File: config.mk
export PLATFORM = ihp-sg13g2
export DESIGN_NAME = nibble_arbiter
export DESIGN_NICKNAME = d
export VERILOG_FILES = /design/src/rtl/nibble_arb_pkg.sv /design/src/rtl/nib_timer.sv /design/src/rtl/nibble_arbiter.sv
export SDC_FILE = /design/constraint.sdc
export NUM_CORES = 1
export LEC_CHECK = 0
export ABC_AREA = 1
export BUFFER_PORTS_ARGS = -buffer_cell sg13g2_buf_2
export CAP_MARGIN = 20
export CORE_AREA = 24 24 87 90
export CTS_CLUSTER_DIAMETER = 200
export CTS_CLUSTER_SIZE = 4
export DETAILED_ROUTE_END_ITERATION = 6
export DIE_AREA = 0 0 111 114
export GPL_TIMING_DRIVEN = 0
export HOLD_SLACK_MARGIN = 0.1
export PLACE_DENSITY = 0.46
export SETUP_SLACK_MARGIN = 0.3
export SLEW_MARGIN = 20
export SYNTH_ARGS = -nofsm -noshare
export SYNTH_HDL_FRONTEND = slang
export SYNTH_SLANG_ARGS = --single-unit
File: constraint.sdc
create_clock -name CLK -period 0.8 [get_ports CLK]
set_clock_uncertainty 0.1 [all_clocks]
set_input_delay 0.16 -clock CLK [delete_from_list [all_inputs] [get_ports CLK]]
set_output_delay 0.16 -clock CLK [all_outputs]
set_load 0.05 [all_outputs]
File: src/rtl/nibble_arb_pkg.sv
// Shared types and defaults for the nibble arbiter.
// Holds the FSM state encoding, requester ID type and timeout default.
package nibble_arb_pkg;

    typedef enum logic [1:0] {
        S_IDLE = 2'd0,
        S_HIGH = 2'd1,
        S_LOW  = 2'd2,
        S_DONE = 2'd3
    } state_t;

    typedef logic src_t;

    localparam int TIMEOUT_DEF = 8;

    function automatic int timer_width(input int limit);
        return $clog2(limit + 1);
    endfunction

endpackage

File: src/rtl/nib_timer.sv
// Idle-cycle timer for an in-flight byte.
// Flags expiry on the cycle whose increment would reach TIMEOUT.
module nib_timer
    import nibble_arb_pkg::*;
#(
    parameter int TIMEOUT = TIMEOUT_DEF
) (
    input  logic i_clk,
    input  logic i_rst,
    input  logic i_clr,
    input  logic i_en,
    output logic o_expired
);

    localparam int W = timer_width(TIMEOUT);
    localparam logic [W-1:0] LIM = W'(TIMEOUT - 1);

    logic [W-1:0] r_cnt;

    always_ff @(posedge i_clk) begin
        if (i_rst || i_clr) begin
            r_cnt <= '0;
        end else if (i_en) begin
            r_cnt <= r_cnt + W'(1);
        end
    end

    assign o_expired = i_en && (r_cnt == LIM);

endmodule

File: src/rtl/nibble_arbiter.sv
// Round-robin arbiter feeding one byte (high then low nibble) at a time
// from two nibble requesters into the packer data path.
module nibble_arbiter
    import nibble_arb_pkg::*;
#(
    parameter int TIMEOUT = TIMEOUT_DEF
) (
    input  logic       CLK,
    input  logic       RESET,
    input  logic       REQ0_VALID,
    input  logic [3:0] REQ0_DATA,
    output logic       REQ0_READY,
    input  logic       REQ1_VALID,
    input  logic [3:0] REQ1_DATA,
    output logic       REQ1_READY,
    output logic [3:0] PK_DATA,
    output logic       EN_H,
    output logic       EN_L,
    output logic       OUTPUT_VALID,
    output logic       OUT_SRC,
    output logic       TIMEOUT_ERR
);

    state_t r_state;
    state_t w_next;
    src_t   r_grant;
    src_t   w_pick;
    logic   w_any;
    logic   w_valid;
    logic   w_busy;
    logic   w_xfer;
    logic   w_expired;

    assign w_any   = REQ0_VALID || REQ1_VALID;
    assign w_pick  = (REQ0_VALID && REQ1_VALID) ? ~r_grant : REQ1_VALID;
    assign w_valid = r_grant ? REQ1_VALID : REQ0_VALID;
    assign w_busy  = (r_state == S_HIGH) || (r_state == S_LOW);
    assign w_xfer  = w_busy && w_valid;

    nib_timer #(
        .TIMEOUT(TIMEOUT)
    ) u_timer (
        .i_clk     (CLK),
        .i_rst     (RESET),
        .i_clr     ((r_state == S_IDLE) || w_xfer),
        .i_en      (w_busy && !w_xfer),
        .o_expired (w_expired)
    );

    // r_grant doubles as the last-granted pointer; resetting it to 1
    // makes requester 0 win the first contended grant.
    always_ff @(posedge CLK) begin
        if (RESET) begin
            r_state <= S_IDLE;
            r_grant <= 1'b1;
        end else begin
            r_state <= w_next;
            if (r_state == S_IDLE && w_any) begin
                r_grant <= w_pick;
            end
        end
    end

    always_comb begin
        w_next = r_state;
        unique case (r_state)
            S_IDLE: if (w_any) w_next = S_HIGH;
            S_HIGH: begin
                if (w_xfer)         w_next = S_LOW;
                else if (w_expired) w_next = S_IDLE;
            end
            S_LOW: begin
                if (w_xfer)         w_next = S_DONE;
                else if (w_expired) w_next = S_IDLE;
            end
            S_DONE: w_next = S_IDLE;
            default: w_next = S_IDLE;
        endcase
    end

    always_comb begin
        REQ0_READY   = 1'b0;
        REQ1_READY   = 1'b0;
        PK_DATA      = 4'h0;
        EN_H         = 1'b0;
        EN_L         = 1'b0;
        OUTPUT_VALID = 1'b0;
        OUT_SRC      = 1'b0;
        TIMEOUT_ERR  = 1'b0;
        if (!RESET) begin
            if (w_busy) begin
                REQ0_READY  = !r_grant;
                REQ1_READY  = r_grant;
                PK_DATA     = r_grant ? REQ1_DATA : REQ0_DATA;
                EN_H        = (r_state == S_HIGH) && w_valid;
                EN_L        = (r_state == S_LOW) && w_valid;
                TIMEOUT_ERR = w_expired;
            end
            if (r_state == S_DONE) begin
                OUTPUT_VALID = 1'b1;
                OUT_SRC      = r_grant;
            end
        end
    end

endmodule

==> results of run 1 <==
==> per-stage QoR <==
stage,total power [uW],area [um2],setup slack (ns),utilization [%],std cells
floorplan,865,1060,-0.515,-,83
global placement,983,1260,-0.344,33.1,105
detailed placement,982,1260,-0.447,33.3,106
CTS,1320,1590,-0.500,41.7,133
global route,1460,1640,-0.644,43.2,138
finish,1380,1640,-0.559,43.2,138
==> power by group <==
part / internal (uW) / switching (uW)
Sequential: 524 / 31.7
Combinational: 280 / 367
Clock: 78.2 / 95.2
==> placed cells by master (no fill, tap or decap), types with 2 or more instances in the layout <==
master	synthesis	final
nand2_2	3	6
inv_4	2	4
buf_2	0	26
dfrbpq_2	0	4
buf_4	0	4
inv_1	8	8
nand2_1	17	14
dfrbpq_1	7	3
xnor2_1	2	2
buf_8	0	5
nor2_2	4	5
nor2_1	5	4
o21ai_1	4	4
nor4_1	2	2
a21oi_2	1	6
xor2_1	2	2
nor3_2	1	3
tiehi	1	7
a21oi_1	7	2
nand3_1	2	2
buf_1	0	19
==> flip-flops by register name (all words and copies together) (netlist names) <==
register,count
r_state,2
r_grant,1
u_timer.r_cnt,4
==> critical path: stages (launching register included) <==
cell,delay (ns)
dfrbpq_2,0.21
buf_2,0.08
nor2_2,0.04
buf_1,0.06
buf_1,0.07
buf_1,0.06
buf_2,0.07
buf_1,0.06
buf_1,0.06
buf_1,0.07
buf_2,0.08
a21oi_2,0.08
nand2_2,0.11
a21oi_2,0.07
==> repair_timing <==
| action | in CTS | in global routing |
|---|---|---|
| pin swaps | 13 | 9 |
| setup buffers | 23 | 5 |
| setup endpoints to repair | 18 | 18 |
| gates resized for setup | 21 | 7 |
==> logic make-up (layout without fill, tap and decap cells) <==
logic type	Yosys count	in the layout	share of synthesized area, %
compound gates	14	14	14.2
flops	7	7	35.3
other cells	1	7	0.746
xor+xnor	4	4	5.97
buf+inv	12	67	8.21
simple gates	39	39	35.6
==> layer usage <==
layer	share of wire (%)	wire [um]
Metal2	54	1570
Metal3	45	1290
Metal4	0.83	24
Metal5	0	0
==> final cells by class <==
type,instances,share of cell area [%]
clock buffers,3,1.66
inverters,12,5.41
tie cells,7,3.09
flip-flops and latches,7,21.3
repair buffers,51,31.8
multi-input cells,57,36.4
clock inverters,1,0.331
==> final timing paths <==
check        slack (ns)  cells past startpoint          endpoint             start
min                0.12                      3           r_grant        REQ1_VALID
min reg2reg        0.23                      2  u_timer.r_cnt[3]  u_timer.r_cnt[3]
max reg2reg       -0.56                     13  u_timer.r_cnt[2]        r_state[0]
max               -0.56                     13  u_timer.r_cnt[2]        r_state[0]
==> results.toml, run 1 <==
[drt]
via_per_inst = 4.83
antenna_left = 0
dr.pass1.iters = 4
drt-total-wl_um = 2890
drc = 0
drtIter0Drc = 25
num_vias = 667
wire_per_inst_um = 20.9

[sta]
slew_violations = 0
slew_headroom_pct = 93.0
period_share_pct = 170
fmax_mhz = 736
setup_viol = 18
rsz0062_at_grt = "true"
holdWs_ns = 0.123
finalCriticalPeriod_ns = 1.36
hold_violations = 0
worst_pin_slew_ns = 0.177
setup_slack_ns = -0.559
setup_tns_ns = -8.29
fanout_violations = 0

[floorplan]
tap-cell-count = 0
row_count = 16
die_y_um = 114
die-area_mm2 = 0.0127
pin_count = 23
start_util_pct = 25.6
core_mm2 = 0.00380
die_w_um = 111

[global_route]
grt_pass1_wl_um = 4150
track_usage_pct = 3.14
grt-busiest-layer = "Metal2"
grt_antenna_before_repair = 0
use_metal2_pct = 8.18
globalRouteOverflowTotal = 0
grt.metal3_usage_pct = 4.83
grt_max_degree = 9
grt_pass1_vias = 627
use_metal4_pct = 0

[layout]
layout-drive-gt1-share_pct = 47.1
syn_to_final_growth_pct = 69.0
multi_input_area_um2 = 599
nets = 151
ff_latch_area_um2 = 350
antenna_cells = 0
final.fill_count = 256

[synth]
ys.warnings.count = 1
netlist.area_leader.share_pct = 35.3
netlist_area_um2 = 973
synth_seq_area_share_pct = 35.3
avgSynthCellArea_um2 = 12.6
synthTopCellsByCount = "17 x nand2_1, 8 x inv_1, 7 x a21oi_1, 7 x dfrbpq_1, 5 x nor2_1"
yosys.cell_count.top_type = "nand2_1"
synthTopCellsByArea = "dfrbpq_1 35%, nand2_1 13%, a21oi_1 6.5%, inv_1 4.5%, nor2_2 4.5%"
yosysUniqueCellTypes = 23
synth_seq_cells = 7
yosysTopAreaCell = "dfrbpq_1"
synthFlopType = "dfrbpq_1"
syn_inst = 77

[critical_path]
cp-start-kind = "flop"
end_kind = "flop"
crit_fanout = 4
path_class = "flop to flop"
arrival_ns = 1.29
cp.required_ns = 0.73

[pwr]
p_per_area_mw_per_mm2 = 837
power.leakage_uw = 0.143
ir_drop_mv = 5.28

[clock_tree]
insertion_delay_ns = 0.16
cts_hold_buf = 0
cts_made_buffers = 3
cts.sinks = 7
cts_buffer_depth = 2
cts_tree = "built"
cts-root-buf = "buf_2"
htreeDepth = 1
cts.reportedPaths.clkPinSlew_ns = 0.06

[place]
dp_hpwl_um = 1940
port_buffers = 22
gp_congestion = 0.557

[min_path]
min_path_type = "input pin to flop"

[status]
status = "finished with violations"
violations = "setup timing"

[job]
cap_violations = 0
No activity file was read; power rests on OpenSTA's default activity.
==> run 2: changes to the inputs <==
--- a/config.mk
+++ b/config.mk
@@ -8,11 +8,11 @@
 export ABC_AREA = 1
 export BUFFER_PORTS_ARGS = -buffer_cell sg13g2_buf_2
 export CAP_MARGIN = 20
-export CORE_AREA = 24 24 87 90
+export CORE_AREA = 20 20 83 86
 export CTS_CLUSTER_DIAMETER = 200
 export CTS_CLUSTER_SIZE = 4
 export DETAILED_ROUTE_END_ITERATION = 6
-export DIE_AREA = 0 0 111 114
+export DIE_AREA = 0 0 103 106
 export GPL_TIMING_DRIVEN = 0
 export HOLD_SLACK_MARGIN = 0.1
 export PLACE_DENSITY = 0.46
==> run 2 against run 1 <==
Effect of this change: the flow still finishes with violations (setup timing); critical path type unchanged; largest cell class unchanged; global-route usage rose by 0.17 points; via count is 5.2% lower; flip-flop and latch count did not move; critical endpoint unchanged; cell count decreased by 6.5%.
==> results.toml, run 2 (same netlist as run 1, synthesis figures left out) <==
[status]
status = "finished with violations"
violations = "setup timing"

[place]
post-place-ws_ns = -0.462
gp_congestion = 0.566
dp_hpwl_um = 1840
place_area_mm2 = 0.00126
port_buffers = 22

[global_route]
track_usage_pct = 3.31
globalRouteOverflowTotal = 0
grt_antenna_before_repair = 0
grt_max_degree = 9
grt_pass1_vias = 689
grt_pass1_wl_um = 4020

[sta]
period_share_pct = 162
worst_pin_slew_ns = 0.189
setup_slack_ns = -0.492
rsz0062_at_grt = "true"
fmax_mhz = 774
fanout_violations = 0
hold_violations = 0
slew_violations = 0
finalCriticalPeriod_ns = 1.29
slew_headroom_pct = 92.5
setup_viol = 18

[drt]
via_per_inst = 4.90
drt-total-wl_um = 2470
drtIter0Drc = 21
wire_per_inst_um = 19.1
drc = 0
antenna_left = 0
dr.pass1.iters = 3
num_vias = 632

[floorplan]
pin_count = 23
die-area_mm2 = 0.0109
die_w_um = 103
tap-cell-count = 0
start_util_pct = 25.8
row_count = 16
core_mm2 = 0.00377
die_y_um = 106

[critical_path]
worstPathCellList = "inv_4, nor2_2, nor2_2, buf_1, buf_1, buf_1, buf_1, buf_1, buf_1, nor2_2, nand2_1, a21oi_2"
arrival_ns = 1.22
path_class = "flop to flop"
end_kind = "flop"
cp-start-kind = "flop"
crit_fanout = 5
critPathMostFrequentCell = "buf_1"
cpPeakStageDelay_ns = 0.24
cp_slowest_cell = "dfrbpq_2"
cp.required_ns = 0.73

[clock_tree]
cts_made_buffers = 3
insertion_delay_ns = 0.15
htreeDepth = 1
cts.sinks = 7
cts.reportedPaths.clkPinSlew_ns = 0.05
cts_buffer_depth = 2
cts-root-buf = "buf_2"
cts_tree = "built"

[pwr]
p_per_area_mw_per_mm2 = 846
ir_drop_mv = 8.27
power.leakage_uw = 0.146

[layout]
syn_to_final_growth_pct = 57.8
regMostFlops = "u_timer.r_cnt"
final.fill_count = 260
nets = 142
antenna_cells = 0
layout_commonest_cell = "buf_2"
fin_util_pct = 40.7
layout-drive-gt1-share_pct = 42.6
final_cell_mix = "21 x buf_2, 15 x buf_1, 14 x nand2_1"
largest_reg_flops = 4
largestRegisters = "u_timer.r_cnt x4, r_state x2, r_grant x1"
final_area_mm2 = 0.00153

[job]
cap_violations = 0

[min_path]
min_path_type = "input pin to flop"
-- run 2: changes by cell type in the layout (fill, tap and decap cells not counted), moves of 4 or more --
cell	change
a21oi_1	+4
buf_1	-4
buf_2	-5
a21oi_2	-4
-- run 2: repair_timing --
| action | CTS | global route |
|---|---|---|
| pin swaps | 14 | 11 |
| setup buffers | 16 | 3 |
| hold buffers | 0 | 0 |
| endpoints found under the hold margin | 0 | 0 |
| gates resized for setup | 15 | 3 |
| endpoints found under the setup margin | 18 | 18 |
-- run 2: layout make-up --
type / instances / area [um2] / area share [%]
clock inverters: 1 / 5.44 / 0.355
tie cells: 7 / 50.8 / 3.31
clock buffers: 3 / 27.2 / 1.77
multi-input cells: 57 / 573 / 37.4
inverters: 12 / 88.9 / 5.79
flip-flops and latches: 7 / 350 / 22.8
repair buffers: 42 / 439 / 28.6
-- run 2: stage by stage --
step	setup TNS, ns	std cells	power, uW	hold slack, ns
after floorplan	-3.78	83	865	0.116
after global placement	-3.11	105	982	0.207
after detailed placement	-3.78	106	979	0.210
after CTS	-6.09	126	1270	0.107
after global routing	-8.11	129	1370	0.116
final	-6.67	129	1300	0.111
-- run 2: worst paths after layout --
check,startpoint,endpoint,slack [ns],depth (start not counted)
worst max-delay path,r_state[1],u_timer.r_cnt[2],-0.49,12
worst max register to register,r_state[1],u_timer.r_cnt[2],-0.49,12
worst min-delay path,REQ1_VALID,r_grant,0.11,3
worst min register to register,u_timer.r_cnt[3],u_timer.r_cnt[3],0.22,2
-- run 2: power breakdown --
part	internal [uW]	switching (uW)
clock	77.9	85.6
sequential	524	34.8
combinational	242	333
total	845	453
-- run 2: worst max-delay path: cells and delay by family (launching register included) --
family	cells	cell delay, ns
DFF	1	0.24
buffers and inverters	7	0.45
and+or+nand+nor	4	0.32
AOI/OAI and AO/OA	1	0.06
-- run 2: metal layers --
metal	GRT usage, %	vias up	part of all wire [%]	wire (um)
Metal5	0	-	0	0
Metal4	0	0	0.45	11
Metal3	5.83	7	49	1210
Metal2	7.68	277	51	1250
Metal1	-	348	-	-
==> run 3: changes to the inputs <==
--- a/config.mk
+++ b/config.mk
@@ -15,9 +15,9 @@
 export DIE_AREA = 0 0 103 106
 export GPL_TIMING_DRIVEN = 0
 export HOLD_SLACK_MARGIN = 0.1
-export PLACE_DENSITY = 0.46
+export PLACE_DENSITY = 0.44
 export SETUP_SLACK_MARGIN = 0.3
-export SLEW_MARGIN = 20
+export SLEW_MARGIN = 25
 export SYNTH_ARGS = -nofsm -noshare
 export SYNTH_HDL_FRONTEND = slang
 export SYNTH_SLANG_ARGS = --single-unit
==> constraint.sdc (replaced) <==
create_clock -name CLK -period 1.25 [get_ports CLK]
set_clock_uncertainty 0.1 [all_clocks]
set_input_delay 0.25 -clock CLK [delete_from_list [all_inputs] [get_ports CLK]]
set_output_delay 0.25 -clock CLK [all_outputs]
set_load 0.05 [all_outputs]
==> run 3 against run 2 <==
Effect of this change: the flow still finishes with violations (setup timing); first-iteration DRC count increased to 4.4 times the previous value; worst setup slack improved by 0.36 ns; combinational power decreased by 27%; sequential power decreased by 35%; final area increased by 8.5%; register-to-register slack improved by 0.67 ns; flip-flop and latch count unchanged; sequential share of layout area decreased by 1.9 points; critical path type is now flop to output port; largest cell class unchanged.
==> results.toml, run 3 (same netlist as run 1, synthesis figures left out) <==
[drt]
via_per_inst = 4.88
dr.pass1.iters = 2
antenna_left = 0
num_vias = 634
drt-total-wl_um = 2700
drc = 0
drtIter0Drc = 92
wl_metal4_um = 15
metal2Wirelength_um = 1510
metal3WireLength_um = 1180
wire_per_inst_um = 20.8

[sta]
slew_violations = 0
worst_pin_slew_ns = 0.182
rsz0062_at_grt = "true"
period_share_pct = 111
fmax_mhz = 723
setup_viol = 7
setup_slack_ns = -0.133
finalCriticalPeriod_ns = 1.38
slew_headroom_pct = 92.7
fanout_violations = 0
hold_violations = 0

[critical_path]
end_kind = "output port"
cp-start-kind = "flop"
arrival_ns = 1.03
cp_num_buf_inv = 3
path_class = "flop to output port"
cp_top_family = "buffers and inverters"
cp_slowest_cell = "dfrbpq_2"
cpPeakStageDelay_ns = 0.23
worstPathCellList = "buf_1, xor2_1, buf_2, nand2_2, nor3_2, buf_8"
crit_fanout = 5
reg2reg_slack_ns = 0.18
cp.required_ns = 0.90

[clock_tree]
cts.reportedPaths.clkPinSlew_ns = 0.05
cts_hold_buf = 0
insertion_delay_ns = 0.16
cts_tree = "built"
cts.sinks = 7
htreeDepth = 1
cts_buffer_depth = 2
cts_made_buffers = 3
cts-root-buf = "buf_2"

[layout]
final-instance-count-excl-fill = 130
layout-drive-gt1-share_pct = 47.7
largestRegisters = "u_timer.r_cnt x4, r_state x2, r_grant x1"
final.fill_count = 242
final_cell_mix = "16 x buf_2, 16 x buf_1, 11 x nand2_1"
syn_to_final_growth_pct = 71.3
final_area_mm2 = 0.00167
nets = 143
antenna_cells = 0
ff_latch_area_um2 = 348
largest_reg_flops = 4
multi_input_area_um2 = 622
regMostFlops = "u_timer.r_cnt"

[global_route]
track_usage_pct = 3.42
globalRouteOverflowTotal = 0
grt_antenna_before_repair = 0
grt_pass1_wl_um = 3920
grt_pass1_vias = 629
grt_max_degree = 9

[place]
place_inst = 106
place_area_mm2 = 0.00128
dp_hpwl_um = 1910
gp_congestion = 0.556
post-place-ws_ns = -0.208
port_buffers = 22

[floorplan]
die_w_um = 103
tap-cell-count = 0
die_y_um = 106
core_mm2 = 0.00377
row_count = 16
start_util_pct = 25.8
die-area_mm2 = 0.0109
pin_count = 23

[status]
status = "finished with violations"
violations = "setup timing"

[pwr]
power_uw = 888
p_per_area_mw_per_mm2 = 533
power.leakage_uw = 0.143
ir_drop_mv = 4.46

[min_path]
min_path_type = "input pin to flop"

[job]
cap_violations = 0
run 3: changes by cell type in the layout (fill, tap and decap cells not counted), sizes merged:
cell / previous run / this run
buf: 45 / 46
run 3: final timing paths:
check,start,endpoint,depth (start not counted)
min reg2reg,u_timer.r_cnt[3],u_timer.r_cnt[3],2
min,REQ1_VALID,r_grant,3
max reg2reg,r_state[0],r_state[1],7
max,r_state[0],TIMEOUT_ERR,6
run 3: what timing repair did:
| item | 4_1_cts | 5_1_grt |
|---|---|---|
| resized for setup | 27 | 8 |
| endpoints found under the setup margin | 15 | 17 |
| pin swaps | 12 | 7 |
| setup buffers | 12 | 8 |
run 3: tightest hold or removal path, delay by kind of cell:
family | cells | cell delay [ns]
buffers and inverters | 1 | 0.07
AOI/OAI and AO/OA | 2 | 0.11
run 3: area by class of cell:
type,count,area share [%]
timing repair buffer,43,31.2
clock buffer,3,1.63
sequential,7,20.9
inverter,12,5.56
tie,7,3.05
multi-input combinational,57,37.4
clock inverter,1,0.327
run 3: per-stage QoR:
step                TNS, ns  hold WS, ns  utilization (%)
finish               -0.801        0.202             44.1
detailed placement   -0.909        0.213             33.9
floorplan            -0.653        0.189                -
global placement     -0.265        0.207             33.7
global route          -1.31        0.196             44.1
CTS                  -0.647        0.192             41.4
run 3: power breakdown:
group          internal, uW  switching, uW
clock                  49.9           59.1
combinational           184            235
sequential              335           25.8
run 3: metal layers:
| metal | part of all wire, % | track usage (%) |
|---|---|---|
| Metal2 | 56 | 9.38 |
| Metal3 | 44 | 4.97 |
| Metal4 | 0.55 | 0 |
| Metal5 | 0 | 0 |
